$ cat src/rtl/read_bpm_test_link.sv
// read_bpm_test_link: checks per-session BPM test packets on an AXI stream and reports a verdict per FA strobe
module read_bpm_test_link (
  input  logic        auroraUserClk,
  input  logic        auroraReset,
  input  logic        auroraFAstrobe,
  input  logic [5:0]  expectedBPMcount,
  input  logic [31:0] BPM_TEST_AXI_STREAM_RX_tdata,
  input  logic        BPM_TEST_AXI_STREAM_RX_tvalid,
  input  logic        BPM_TEST_AXI_STREAM_RX_tlast,
  output logic        BPM_TEST_AXI_STREAM_RX_tready,
  output logic        TESTstatusStrobe,
  output logic [1:0]  TESTstatusCode,
  output logic [5:0]  sessionPacketCount,
  output logic [15:0] errorCount,
  output logic [14:0] lastFAcycle
);
  typedef enum logic [2:0] {HEADER, X, Y, SUM, DISCARD} state_t;
  state_t st_q, st_d, st_b;
  logic [5:0] k_q, k_d, k_b, spc_q, spc_d;
  logic cf_q, cf_d, ff_q, ff_d, open_q, open_d, pv_q, pv_d, strobe_q, strobe_d;
  logic [14:0] fa_q, fa_d, pfa_q, pfa_d, lfa_q, lfa_d, w_fa;
  logic [1:0] code_q, code_d, verdict_code;
  logic [15:0] err_q, err_d;
  logic [31:0] w;
  logic tl, acc, verdict;
  assign w = BPM_TEST_AXI_STREAM_RX_tdata;
  assign w_fa = w[30:16];
  assign tl = BPM_TEST_AXI_STREAM_RX_tlast;
  assign BPM_TEST_AXI_STREAM_RX_tready = !auroraReset;
  assign acc = BPM_TEST_AXI_STREAM_RX_tvalid && BPM_TEST_AXI_STREAM_RX_tready;
  assign verdict = auroraFAstrobe && open_q;
  assign verdict_code = (ff_q || st_q != HEADER) ? 2'd3 : cf_q ? 2'd2 :
                        (k_q != expectedBPMcount) ? 2'd1 : 2'd0;
  // Session close/open bookkeeping, then parse the accepted word against the (possibly fresh) session state
  always_comb begin
    st_b = auroraFAstrobe ? HEADER : st_q;
    k_b = auroraFAstrobe ? 6'd0 : k_q;
    st_d = st_b;
    k_d = k_b;
    cf_d = cf_q && !auroraFAstrobe;
    ff_d = ff_q && !auroraFAstrobe;
    fa_d = fa_q;
    open_d = open_q || auroraFAstrobe;
    pv_d = verdict ? (k_q != 6'd0) : pv_q;
    pfa_d = verdict ? fa_q : pfa_q;
    strobe_d = verdict;
    code_d = verdict ? verdict_code : code_q;
    spc_d = verdict ? k_q : spc_q;
    lfa_d = verdict ? fa_q : lfa_q;
    err_d = (verdict && verdict_code != 2'd0 && err_q != 16'hFFFF) ? err_q + 16'd1 : err_q;
    if (acc && open_d) begin
      case (st_b)
        HEADER: begin
          cf_d = cf_d || w[31:16] != 16'hA5BE || !w[15] || {1'b0, w[4:0]} != k_b;
          ff_d = ff_d || tl;
          st_d = tl ? HEADER : X;
        end
        X: begin
          cf_d = cf_d || w[31:16] != 16'hCAFE || w[15:0] != {10'd0, k_b};
          ff_d = ff_d || tl;
          st_d = tl ? HEADER : Y;
        end
        Y: begin
          cf_d = cf_d || w[31:16] != 16'hBEEF || w[15:0] != {10'd0, k_b};
          ff_d = ff_d || tl;
          st_d = tl ? HEADER : SUM;
        end
        SUM: begin
          cf_d = cf_d || w[31] || w[15:0] != {10'd0, k_b} ||
                 ((k_b == 6'd0) ? (pv_d && w_fa != pfa_d + 15'd1) : (w_fa != fa_q));
          fa_d = (k_b == 6'd0) ? w_fa : fa_q;
          ff_d = ff_d || !tl;
          k_d = (tl && k_b != 6'd63) ? k_b + 6'd1 : k_b;
          st_d = tl ? HEADER : DISCARD;
        end
        default: st_d = tl ? HEADER : DISCARD;
      endcase
    end
  end
  // State and registered outputs
  always_ff @(posedge auroraUserClk or posedge auroraReset) begin
    if (auroraReset) begin
      st_q <= HEADER;
      k_q <= '0;
      cf_q <= 1'b0;
      ff_q <= 1'b0;
      open_q <= 1'b0;
      fa_q <= '0;
      pv_q <= 1'b0;
      pfa_q <= '0;
      strobe_q <= 1'b0;
      code_q <= '0;
      spc_q <= '0;
      err_q <= '0;
      lfa_q <= '0;
    end else begin
      st_q <= st_d;
      k_q <= k_d;
      cf_q <= cf_d;
      ff_q <= ff_d;
      open_q <= open_d;
      fa_q <= fa_d;
      pv_q <= pv_d;
      pfa_q <= pfa_d;
      strobe_q <= strobe_d;
      code_q <= code_d;
      spc_q <= spc_d;
      err_q <= err_d;
      lfa_q <= lfa_d;
    end
  end
  assign TESTstatusStrobe = strobe_q;
  assign TESTstatusCode = code_q;
  assign sessionPacketCount = spc_q;
  assign errorCount = err_q;
  assign lastFAcycle = lfa_q;
endmodule
$ cat config.mk
export PLATFORM = asap7
export DESIGN_NAME = read_bpm_test_link
export DESIGN_NICKNAME = d
export VERILOG_FILES = /design/src/rtl/read_bpm_test_link.sv
export SDC_FILE = /design/constraint.sdc
export NUM_CORES = 1
export LEC_CHECK = 0
export ABC_AREA = 1
export BUFFER_PORTS_ARGS = -buffer_cell BUFx4_ASAP7_75t_R
export CORE_MARGIN = 2.5
export CORE_UTILIZATION = 30
export CORNER = WC
export CTS_CLUSTER_DIAMETER = 20
export DETAILED_ROUTE_END_ITERATION = 6
export PLACE_DENSITY = 0.51
export SYNTH_ARGS = -nofsm -noshare
export SYNTH_HDL_FRONTEND = slang
export SYNTH_SLANG_ARGS = --single-unit
$ cat constraint.sdc
# times in ps, capacitances in fF
create_clock -name auroraUserClk -period 1040 [get_ports auroraUserClk]
set_clock_uncertainty 15 [all_clocks]
set_input_delay 208 -clock auroraUserClk [delete_from_list [all_inputs] [get_ports auroraUserClk]]
set_output_delay 208 -clock auroraUserClk [all_outputs]
set_load 0.5 [all_outputs]
## Yosys cells after proc, flatten, opt, wreduce, memory -nomap -nowiden

Index checks and enable logic that the tools add are counted.

- Add/sub/neg operators: 3
- Equal/unequal tests: 13
- Muxes and demuxes: 21
- Reductions and logical operators: 34

Operator list:

| kind | number |
|---|---|
| inequality test 16 bit (second input constant) | 4 |
| inequality test 15 bit | 2 |
| 2-to-1 mux 6 bit | 4 |
| adder 16 x 1 -> 16 bit (second input constant) | 1 |
| inequality test 16 x 6 -> 1 bit | 1 |
| adder 15 x 1 -> 15 bit (second input constant) | 1 |
| 2-to-1 mux 15 bit | 1 |
| logical OR 1 bit | 14 |
| logical AND 1 bit | 9 |
| 2-to-1 mux 3 bit | 3 |
| case mux 3 bit (3 select lines) | 1 |
| 2-to-1 mux 2 bit | 4 |
| adder 6 x 1 -> 6 bit (second input constant) | 1 |
| equality test 3 x 2 -> 1 bit (second input constant) | 2 |
| zero test 6 bit | 1 |
| 2-to-1 mux 1 bit | 6 |
| inequality test 5 x 6 -> 1 bit | 1 |
| inequality test 6 bit | 1 |
| inequality test 6 bit (second input constant) | 1 |
| nonzero test 6 bit | 1 |
| zero test 1 bit | 4 |
| case mux 1 bit (4 select lines) | 1 |
| equality test 3 x 1 -> 1 bit (second input constant) | 1 |
| zero test 3 bit | 1 |
| other kinds (5) | 5 |

- Register bits after elaboration: 83

## Logic depth before layout (Yosys ltp)

Gate-level depths: netlist of the first run.

- Word-level depth: 9
- Gate-level depth with buffers: 17
- Mapped depth without buffers: 15

## Worst setup path before layout of the first run

OpenSTA, ideal clock, no wires.

- Path kind: input-to-reg
- Start: in auroraReset
- End: reg k_q[3]
- Library setup time: 34.3 ps
- Arrival: 998.0 ps
- Data required time: 990.7 ps
- Path slack: -7.3 ps
- Cell stages on the path: 8
- Buffers on the path: 0
- Path through: INVx1 AND3x1 AND3x1 INVx1 OR3x1 NOR2x1 AND3x1 XOR2x2

- Word-level cells in the longest chain between the ends: 4

RTL lines:

| item | line | RTL |
|---|---|---|
| start, declared | 4 | `input logic auroraReset,` |
| zero test 1 bit (no source line) | - |  |
| logical AND 1 bit | 30 | `assign acc = BPM_TEST_AXI_STREAM_RX_tvalid && BPM_TEST_AXI_STREAM_RX_tready;` |
| logical AND 1 bit | 51 | `if (acc && open_d) begin` |
| 2-to-1 mux 6 bit | 51 |  |
| net k_d[3] | 19 | `logic [5:0] k_q, k_d, k_b, spc_q, spc_d;` |
| end signal, assigned | 98 | `k_q <= k_d;` |
| end, declared | 19 |  |

The timed path passes the listed nets, and every way through them passes these cells.
A chain may end at the register's enable or synchronous reset.

## Worst setup path in the final report of the first run

- Start: reg open_q
- End: reg cf_q

- Word-level cells in the longest chain between the ends: 9
- Elaborated cells between the ends (all ways): 12
- Those cells by class: 1 x add/sub; 1 x eq/ne; 5 x mux; 5 x reduce/logical

RTL lines:

| item | line | RTL |
|---|---|---|
| start, declared | 20 | `logic cf_q, cf_d, ff_q, ff_d, open_q, open_d, pv_q, pv_d, strobe_q, strobe_d;` |
| start signal, assigned | 101 | `open_q <= open_d;` |
| logical AND 1 bit | 31 | `assign verdict = auroraFAstrobe && open_q;` |
| 2-to-1 mux 15 bit | 45 | `pfa_d = verdict ? fa_q : pfa_q;` |
| adder 15 x 1 -> 15 bit | 70 | `((k_b == 6'd0) ? (pv_d && w_fa != pfa_d + 15'd1) : (w_fa != fa_q));` |
| inequality test 15 bit | 70 |  |
| logical AND 1 bit | 70 |  |
| 2-to-1 mux 1 bit | 70 |  |
| logical OR 1 bit | 69 | `cf_d = cf_d \|\| w[31] \|\| w[15:0] != {10'd0, k_b} \|\|` |
| case mux 1 bit (4 select lines) | 52 | `case (st_b)` |
| 2-to-1 mux 1 bit (*) | 51 |  |
| net cf_d | 20 |  |
| end signal, assigned | 85 | `cf_q <= 1'b0;` |
| end signal, assigned | 99 | `cf_q <= cf_d;` |
| end, declared | 20 |  |

Mark *: on every way through the listed nets, which the timed path passes. The rest lies on a longest branch.

==> metrics.csv, run 1 <==
metric,value,unit
status,finished clean,
path_class,reg2reg,
drc,0,
clockBufferDepth,2,
p_switching,0.0000562,W
rows,59,
vias,5351,
postCtsSetupBuffers,0,
worstHoldStart,pv_q,
fin_crit,803,ps
routed_wirelength,1.81,mm
crit_path_start,open_q,
fill_cells,1298,
rsz0062_at_grt,false,
gp_congestion,0.522,
rrSetupSlack,237,ps
worstPathRequired,1101,ps
grt_start_max_net_pins,56,
die_h,21.2,um
syn_area,78.5,um^2
nets,782,
ys_seq_area_share,40.1,%
combPwrFrac,29.9,%
die-area,448,um^2
finalSetupViolCount,0,
critPathMaxFanout,25,
timing.critical_path.from_type,flop,
post_cts_resized,0,
synth.largest_area_cell,DFFASRHQNx1,
start_util,30.6,%
ant_nets,0,
die_x,21.2,um
r2r-end,cf_q,
yosys.area.top_type_share,40.1,%
placed_area,92.6,um^2
maxCapViolCount,0,
arrival,863,ps
cts.clk_slew.worst_paths,44,ps
setup_slack,237,ps
setup_tns,0,ps
yosysUniqueCellTypes,32,
drt_pass1_iterations,4,
cp-endpoint,cf_q,
root_buffer,BUFx4,
slew_headroom,18.8,%
via_per_inst,6.21,
wl_per_cell,2.10,um
dp_hpwl,1.46,mm
r2r_cells,12,
avgSynthCellArea,0.135,um^2
most-common-layout-cells,"106 x INVx1, 92 x BUFx4, 83 x DFFASRHQNx1, 83 x TIEHIx1, 64 x NOR2x1",
min_path_type,reg2reg,
instances_no_fill,862,
cts.sinks,83,
fin_crit_sh,77.2,%
ys_warn_count,1,
dp.cells,846,
switching_share,34.1,%
cts_max_level,3,
vdd_ir_drop_max,1.08,mV
clock_latency,98,ps
ys_ff_latch,83,
io_pins,84,
hold_viol,0,
cts_tree,built,
synthTopCellsByArea,"DFFASRHQNx1 40%, NOR2x1 7.1%, NAND2x1 6.6%, INVx1 6.0%, XOR2x2 5.9%",
fmax,1.25,GHz
drive_above_1_share,25.7,%
port_buffers,83,
power_frac_seq,40.2,%
pwr-share-clk,29.9,%
numCtsBuffers,9,
cts_hold_repair.buffers,0,
syn_inst,580,
grt_pass1_wl,2.81,mm
finalMaxSlewViolations,0,
grt_pass1_vias,5079,
final_common_cell,INVx1,
grt_usage,4.88,%
power_density,1740,nW/um^2
tightest_slew,260,ps
stdcell_area,94.6,um^2
place_ws,168,ps
p_int,0.000108,W
grt.overflow.total,0,
diodes,0,
synthToLayoutAreaGrowth,20.5,%
core-area,256,um^2
p_leak,949,nW
critPathCaptureType,flop,
drtIter0Drc,118,
rr_startpoint,open_q,
-- worst max-delay path: stages (launching register included) --
cell         delay, ps
DFFASRHQNx1        202
INVx4               61
NAND2x2             88
BUFx2              119
NOR2x1              46
AO21x1              46
XOR2x2              47
XOR2x1              40
NAND2x1             23
NOR2x1              21
NAND3x1             25
AOI21x1             19
OAI21x1             19
-- per-stage QoR --
stage	hold WS, ps	util, %	power, W
3_5_place_dp	66.8	36.1	0.000118
6_report	65.0	36.9	0.000165
5_1_grt	70.2	36.9	0.000172
2_1_floorplan	62.1	-	0.000101
3_3_place_gp	65.3	36.1	0.000118
4_1_cts	66.2	36.9	0.000167
-- power by group through the flow --
| stage | clock [W] | combinational (W) | sequential, W |
|---|---|---|---|
| floorplan | 0 | 0.0000330 | 0.0000677 |
| global placement | 0 | 0.0000498 | 0.0000681 |
| detailed placement | 0 | 0.0000501 | 0.0000681 |
| CTS | 0.0000506 | 0.0000503 | 0.0000663 |
| global route | 0.0000526 | 0.0000530 | 0.0000667 |
| finish | 0.0000494 | 0.0000493 | 0.0000662 |
-- worst min path at each step --
stage                      end  slack [ps]  cells past startpoint
2_1_floorplan             pv_q          62                      1
3_3_place_gp              pv_q          65                      1
3_5_place_dp              pv_q          67                      1
4_1_cts                   pv_q          66                      1
5_1_grt        lastFAcycle[11]          70                      1
6_report                  pv_q          65                      1
-- Yosys cell counts, drive strengths merged --
cell,n
AND5,2
NAND2,66
NOR2,68
AND4,2
AND3,12
AO22,1
XOR2,30
TIEHI,1
AO21,37
BUF,20
XNOR2,18
OR3,9
AOI21,16
AO32,4
NOR3,11
OAI21,37
OA21,18
NAND3,10
OR5,6
OAI22,2
OR4,9
INV,111
AND2,7
DFFASRHQN,83
-- final cells by class --
class,instances,area (um^2),area share (%)
clock buffers,11,1.30,1.37
tie cells,83,3.63,3.84
well taps,118,3.44,3.64
multi-input cells,365,40.2,42.5
flip-flops and latches,83,31.5,33.3
clock inverters,5,0.744,0.786
inverters,111,5.02,5.30
repair buffers,86,8.78,9.28
-- registers in the layout (all words and copies together), names as in the netlist --
signal,count
TESTstatusCode,2
TESTstatusStrobe,1
cf_q,1
errorCount,16
fa_q,15
ff_q,1
k_q,6
lastFAcycle,15
open_q,1
pfa_q,15
pv_q,1
sessionPacketCount,6
st_q,3
-- per-layer routing --
metal	share of wire, %	vias up	global-route usage (%)	wire length [um]
M7	0	-	0	0
M3	47	224	9.29	849
M1	-	2057	-	-
M6	0	0	0	0
M2	41	3020	10.9	741
M5	4.6	0	1.69	83
M4	7.4	50	1.98	134
-- cells by family (layout without fill, tap and decap cells) --
kind of cell / count (synthesis) / after routing / synth area share, %
AOI/OAI and AO/OA: 115 / 115 / 15.5
xor gates and xnor gates: 48 / 48 / 9.83
and+or+nand+nor: 202 / 202 / 26.0
DFF: 83 / 83 / 40.1
other: 1 / 83 / 0.0557
buffers and inverters: 131 / 213 / 8.60
Power figures use the tool's default switching activity.
==> run 2, diff against run 1 <==
--- a/config.mk
+++ b/config.mk
@@ -12,7 +12,7 @@
 export CORNER = WC
 export CTS_CLUSTER_DIAMETER = 20
 export DETAILED_ROUTE_END_ITERATION = 6
-export PLACE_DENSITY = 0.51
+export PLACE_DENSITY = 0.49
 export SYNTH_ARGS = -nofsm -noshare
 export SYNTH_HDL_FRONTEND = slang
 export SYNTH_SLANG_ARGS = --single-unit
==> constraint.sdc (replaced) <==
# times in ps, capacitances in fF
create_clock -name auroraUserClk -period 780 [get_ports auroraUserClk]
set_clock_uncertainty 15 [all_clocks]
set_input_delay 156 -clock auroraUserClk [delete_from_list [all_inputs] [get_ports auroraUserClk]]
set_output_delay 156 -clock auroraUserClk [all_outputs]
set_load 0.5 [all_outputs]
==> run 2 against run 1 <==
Compared with the run above: total power is 31% higher; register-to-register slack lost 120 ps; clock-buffer cell count down 2; critical path depth is 2 higher; combinational power rose by 33%; highest routed layer unchanged; first-iteration DRC count rose by 22%; fmax rose by 21%; core utilization grew 0.20 points.
==> metrics.csv, run 2 (synthesized netlist as in run 1, its figures left out) <==
metric,value,unit,change
status,finished clean,,unchanged
diodes,0,,unchanged
critPathMaxFanout,15,,was 25
final_util,37.1,%,was 36.9%
nets,787,,was 782
worst_path_most_repeated_cell,NOR2x1,,unchanged
cts.sinks,83,,unchanged
drc,0,,unchanged
via_per_inst,6.26,,was 6.21
cts_hold_repair.buffers,0,,unchanged
clock_latency,98,ps,about the same
worstPathRequired,836,ps,was 1101 ps
largest_register_ffs,16,,unchanged
worst-path-buf-inv,3,,was 2
die_x,21.2,um,unchanged
postCtsSetupBuffers,0,,unchanged
wl_per_cell,2.16,um,was 2.10 um
r2r-end,cf_q,,unchanged
dp_hpwl,1.53,mm,was 1.46 mm
grt_start_max_net_pins,42,,was 56
clockBufferDepth,2,,unchanged
finalMaxSlewViolations,0,,unchanged
path_class,reg2reg,,unchanged
drt_pass1_iterations,3,,was 4
synthToLayoutAreaGrowth,21.2,%,was 20.5%
arrival,721,ps,was 863 ps
rsz0062_at_grt,false,,unchanged
fin_crit,665,ps,was 803 ps
critPathSlowestCell,DFFASRHQNx1,,unchanged
slowest_delay,125,ps,was 202 ps
r2r_cells,14,,was 12
rows,59,,unchanged
fill_cells,1261,,was 1298
cp_cell_sequence,"INVx4, NAND2x2, NOR2x1, NOR2x2, NOR2x2, INVx2, NOR2x1, INVx1, NOR3x1, XOR2x2, NOR2x1, NAND3x1, AOI21x1, OAI21x1",,"was INVx4, NAND2x2, BUFx2, NOR2x1, AO21x1, XOR2x2, XOR2x1, NAND2x1, NOR2x1, NAND3x1, AOI21x1, OAI21x1"
grt_pass1_vias,5142,,was 5079
post_cts_resized,0,,unchanged
setup_slack,115,ps,was 237 ps
grt.overflow.total,0,,unchanged
gp_congestion,0.525,,was 0.522
crit_path_start,open_q,,unchanged
cts_max_level,3,,unchanged
finalSetupViolCount,0,,unchanged
vias,5427,,was 5351
numCtsBuffers,9,,unchanged
rrSetupSlack,115,ps,was 237 ps
slew_headroom,37.0,%,was 18.8%
grt_pass1_wl,2.88,mm,was 2.81 mm
setup_tns,0,ps,unchanged
tightest_slew,202,ps,was 260 ps
vdd_ir_drop_max,1.40,mV,was 1.08 mV
grt_usage,5.02,%,was 4.88%
cts_tree,built,,unchanged
critPathCaptureType,flop,,unchanged
maxCapViolCount,0,,unchanged
min_path_type,in2async,,was reg2reg
die-area,448,um^2,unchanged
most-common-layout-cells,"106 x INVx1, 92 x BUFx4, 83 x DFFASRHQNx1, 83 x TIEHIx1, 64 x NOR2x1",,unchanged
io_pins,84,,unchanged
root_buffer,BUFx4,,unchanged
cp.depth,14,,was 12
core-area,256,um^2,unchanged
fin_hold_ws,58.0,ps,was 65.0 ps
rr_startpoint,open_q,,unchanged
total_power,0.000216,W,was 0.000165 W
fin_crit_sh,85.3,%,was 77.2%
drtIter0Drc,144,,was 118
timing.critical_path.from_type,flop,,unchanged
drive_above_1_share,26.2,%,was 25.7%
hold_viol,0,,unchanged
fmax,1.50,GHz,was 1.25 GHz
p_leak,955,nW,was 949 nW
place_ws,48.2,ps,was 168 ps
cpLargestDelayFamily,simple AND/OR/NAND/NOR gates,,unchanged
final_common_cell,INVx1,,unchanged
ant_nets,0,,unchanged
start_util,30.6,%,unchanged
port_buffers,83,,unchanged
power_density,2270,nW/um^2,was 1740 nW/um^2
routed_wirelength,1.87,mm,was 1.81 mm
cts.clk_slew.worst_paths,45,ps,was 44 ps
cp-endpoint,cf_q,,unchanged
die_h,21.2,um,unchanged
==> run 2: cell count changes in the layout (fill, tap and decap cells not counted), moves of 2 or more <==
cell	previous run	this run
BUFx2	1	4
CKINVDCx5p33	0	2
BUFx6f	0	3
INVx3	1	3
BUFx5	2	0
==> run 2: stage by stage <==
stage	cells	instance area, um^2
2_1_floorplan	662	82.1
3_3_place_gp	851	93.1
3_5_place_dp	851	93.1
4_1_cts	867	95.1
5_1_grt	867	95.1
6_report	867	95.1
==> run 2: per-layer routing <==
| layer | GRT usage [%] | wire, um | share of wire [%] | vias up |
|---|---|---|---|---|
| M1 | - | - | - | 2067 |
| M2 | 11.5 | 778 | 42 | 3070 |
| M3 | 9.46 | 868 | 46 | 229 |
| M4 | 1.76 | 128 | 6.8 | 61 |
| M5 | 1.87 | 98 | 5.2 | 0 |
| M6 | 0 | 0 | 0 | 0 |
| M7 | 0 | 0 | 0 | - |
==> run 2: how the worst min path moves through the flow <==
stage                           to  depth (start not counted)         from  slack [ps]
floorplan                     pv_q                          1         pv_q          62
global placement              pv_q                          1         pv_q          65
detailed placement            pv_q                          1         pv_q          65
CTS                 errorCount[10]                          2  auroraReset          55
global route        errorCount[10]                          2  auroraReset          51
finish              errorCount[10]                          2  auroraReset          58
==> run 2: final cells by class <==
| type | count | area (um^2) | area share, % |
|---|---|---|---|
| Clock buffer | 9 | 0.919 | 0.966 |
| Clock inverter | 7 | 1.12 | 1.18 |
| Inverter | 111 | 5.02 | 5.27 |
| Multi-Input combinational cell | 365 | 40.2 | 42.3 |
| Sequential cell | 83 | 31.5 | 33.1 |
| Tap cell | 118 | 3.44 | 3.62 |
| Tie cell | 83 | 3.63 | 3.82 |
| Timing Repair Buffer | 91 | 9.29 | 9.77 |
==> run 2: where the power goes <==
part	total (W)	leakage (nW)	switching (W)	internal, W
Combinational	0.0000658	739	0.0000311	0.0000340
Sequential	0.0000883	189	0.00000568	0.0000825
Clock	0.0000616	26.8	0.0000405	0.0000210
Total	0.000216	955	0.0000773	0.000137
==> run 2: worst reg2reg max path, stage by stage, from the launching register on <==
cell and delay (ps):
DFFASRHQNx1 125, INVx4 39, NAND2x2 72, NOR2x1 60, NOR2x2 38, NOR2x2 36, INVx2 23, NOR2x1 30
INVx1 35, NOR3x1 25, XOR2x2 55, NOR2x1 19, NAND3x1 28, AOI21x1 20, OAI21x1 19
==> run 3, diff against run 2 <==
--- a/config.mk
+++ b/config.mk
@@ -8,11 +8,11 @@
 export ABC_AREA = 1
 export BUFFER_PORTS_ARGS = -buffer_cell BUFx4_ASAP7_75t_R
 export CORE_MARGIN = 2.5
-export CORE_UTILIZATION = 30
+export CORE_UTILIZATION = 35
 export CORNER = WC
 export CTS_CLUSTER_DIAMETER = 20
 export DETAILED_ROUTE_END_ITERATION = 6
-export PLACE_DENSITY = 0.49
+export PLACE_DENSITY = 0.55
 export SYNTH_ARGS = -nofsm -noshare
 export SYNTH_HDL_FRONTEND = slang
 export SYNTH_SLANG_ARGS = --single-unit
==> run 3 against run 2 <==
Compared with the run above: via count down 0.85%; flip-flop and latch count unchanged; register-to-register slack worse by 40 ps; total power down 0.31%; first-iteration DRC count down 23%; fmax down 5.7%; global-route usage up 0.34 points; worst setup slack worse by 40 ps; core utilization up 6.4 points; sequential share of layout area up 0.20 points.
==> metrics.csv, run 3 (synthesized netlist as in run 1, its figures left out) <==
metric,value,unit,change
finalMaxSlewViolations,0,,unchanged
r2r-end,cf_q,,unchanged
drt_pass1_iterations,2,,was 3
die-area,399,um^2,was 448 um^2
critPathCaptureType,flop,,unchanged
place_ws,58.4,ps,was 48.2 ps
setup_slack,74.8,ps,was 115 ps
ant_nets,0,,unchanged
grt.overflow.total,0,,unchanged
cts_max_level,3,,unchanged
timing.critical_path.from_type,flop,,unchanged
rsz0062_at_grt,false,,unchanged
fin_crit_sh,90.4,%,was 85.3%
cts.sinks,83,,unchanged
core-area,217,um^2,was 256 um^2
status,finished clean,,unchanged
multi_input_area,40.2,um^2,unchanged
crit_path_start,open_q,,unchanged
rows,54,,was 59
critPathMaxFanout,17,,was 15
wl_per_cell,2.06,um,was 2.16 um
r2r_cells,14,,unchanged
clockBufferDepth,2,,unchanged
vias,5381,,was 5427
grt_usage,5.36,%,was 5.02%
post_cts_resized,0,,unchanged
most-common-layout-cells,"106 x INVx1, 92 x BUFx4, 83 x DFFASRHQNx1, 83 x TIEHIx1, 64 x NOR2x1",,unchanged
grt_start_max_net_pins,39,,was 42
tightest_slew,174,ps,was 202 ps
instances_no_fill,857,,was 867
postCtsSetupBuffers,0,,unchanged
rrSetupSlack,75,ps,was 115 ps
maxCapViolCount,0,,unchanged
root_buffer,BUFx4,,unchanged
routed_wirelength,1.77,mm,was 1.87 mm
drive_above_1_share,26.2,%,unchanged
via_per_inst,6.28,,was 6.26
p_leak,953,nW,was 955 nW
vdd_ir_drop_max,1.08,mV,was 1.40 mV
gp_congestion,0.554,,was 0.525
slew_headroom,45.7,%,was 37.0%
path_class,reg2reg,,unchanged
rr_startpoint,open_q,,unchanged
dp.cells,841,,was 851
fin_crit,705,ps,was 665 ps
cts.clk_slew.worst_paths,43,ps,was 45 ps
arrival,758,ps,was 721 ps
clock_latency,97,ps,was 98 ps
synthToLayoutAreaGrowth,20.5,%,was 21.2%
hold_viol,0,,unchanged
fmax,1.42,GHz,was 1.50 GHz
drc,0,,unchanged
diodes,0,,unchanged
port_buffers,83,,unchanged
numCtsBuffers,9,,unchanged
cp-endpoint,cf_q,,unchanged
power_density,2280,nW/um^2,was 2270 nW/um^2
fill_cells,1099,,was 1261
setup_tns,0,ps,unchanged
worstPathRequired,833,ps,was 836 ps
start_util,36.1,%,was 30.6%
regArea,31.5,um^2,unchanged
cts_hold_repair.buffers,0,,unchanged
final_util,43.5,%,was 37.1%
grt_pass1_vias,5070,,was 5142
die_h,20.0,um,was 21.2 um
cts_tree,built,,unchanged
grt_pass1_wl,2.74,mm,was 2.88 mm
nets,787,,unchanged
drtIter0Drc,111,,was 144
die_x,20.0,um,was 21.2 um
min_path_type,in2async,,unchanged
io_pins,84,,unchanged
dp_hpwl,1.44,mm,was 1.53 mm
largest_register_ffs,16,,unchanged
finalSetupViolCount,0,,unchanged
final_common_cell,INVx1,,unchanged
run 3: how the worst min path moves through the flow:
stage	start	endpoint	slack [ps]
6_report	auroraReset	TESTstatusStrobe	62
5_1_grt	auroraReset	TESTstatusStrobe	55
4_1_cts	auroraReset	TESTstatusStrobe	60
3_5_place_dp	pv_q	pv_q	65
3_3_place_gp	pv_q	pv_q	66
2_1_floorplan	pv_q	pv_q	62
run 3: cell type report:
type	count	area share, %
clock buffer	10	1.16
clock inverter	6	0.848
inverter	111	5.31
multi-input combinational	365	42.6
sequential	83	33.3
tap	108	3.33
tie	83	3.84
timing repair buffer	91	9.69
run 3: routing by layer:
layer  track usage (%)  wire length, um  vias to the layer above
M7                   0                0                        -
M5                1.87               89                        0
M6                   0                0                        0
M4                2.25              137                       51
M1                   -                -                     2067
M2                11.7              699                     3033
M3                10.4              841                      230
run 3: power by group:
part | switching, W | internal (W)
sequential | 0.00000572 | 0.0000825
combinational | 0.0000309 | 0.0000339
clock | 0.0000377 | 0.0000235
total | 0.0000743 | 0.000140
run 3: per-stage QoR:
step                      hold WS (ps)  cell area [um^2]  power [W]
after global routing              55.2              94.5   0.000225
after CTS                         60.0              94.5   0.000218
final                             61.7              94.5   0.000215
after floorplan                   62.1              82.1   0.000134
after global placement            65.8              92.6   0.000157
after detailed placement          65.4              92.6   0.000157
run 3: critical path: stages (launching register included):
cell,delay (ps)
DFFASRHQNx1,142
INVx4,45
NAND2x2,80
NOR2x1,61
NOR2x2,39
NOR2x2,36
INVx2,22
NOR2x1,30
INVx1,33
NOR3x1,26
XOR2x2,55
NOR2x1,19
NAND3x1,29
AOI21x1,20
OAI21x1,19
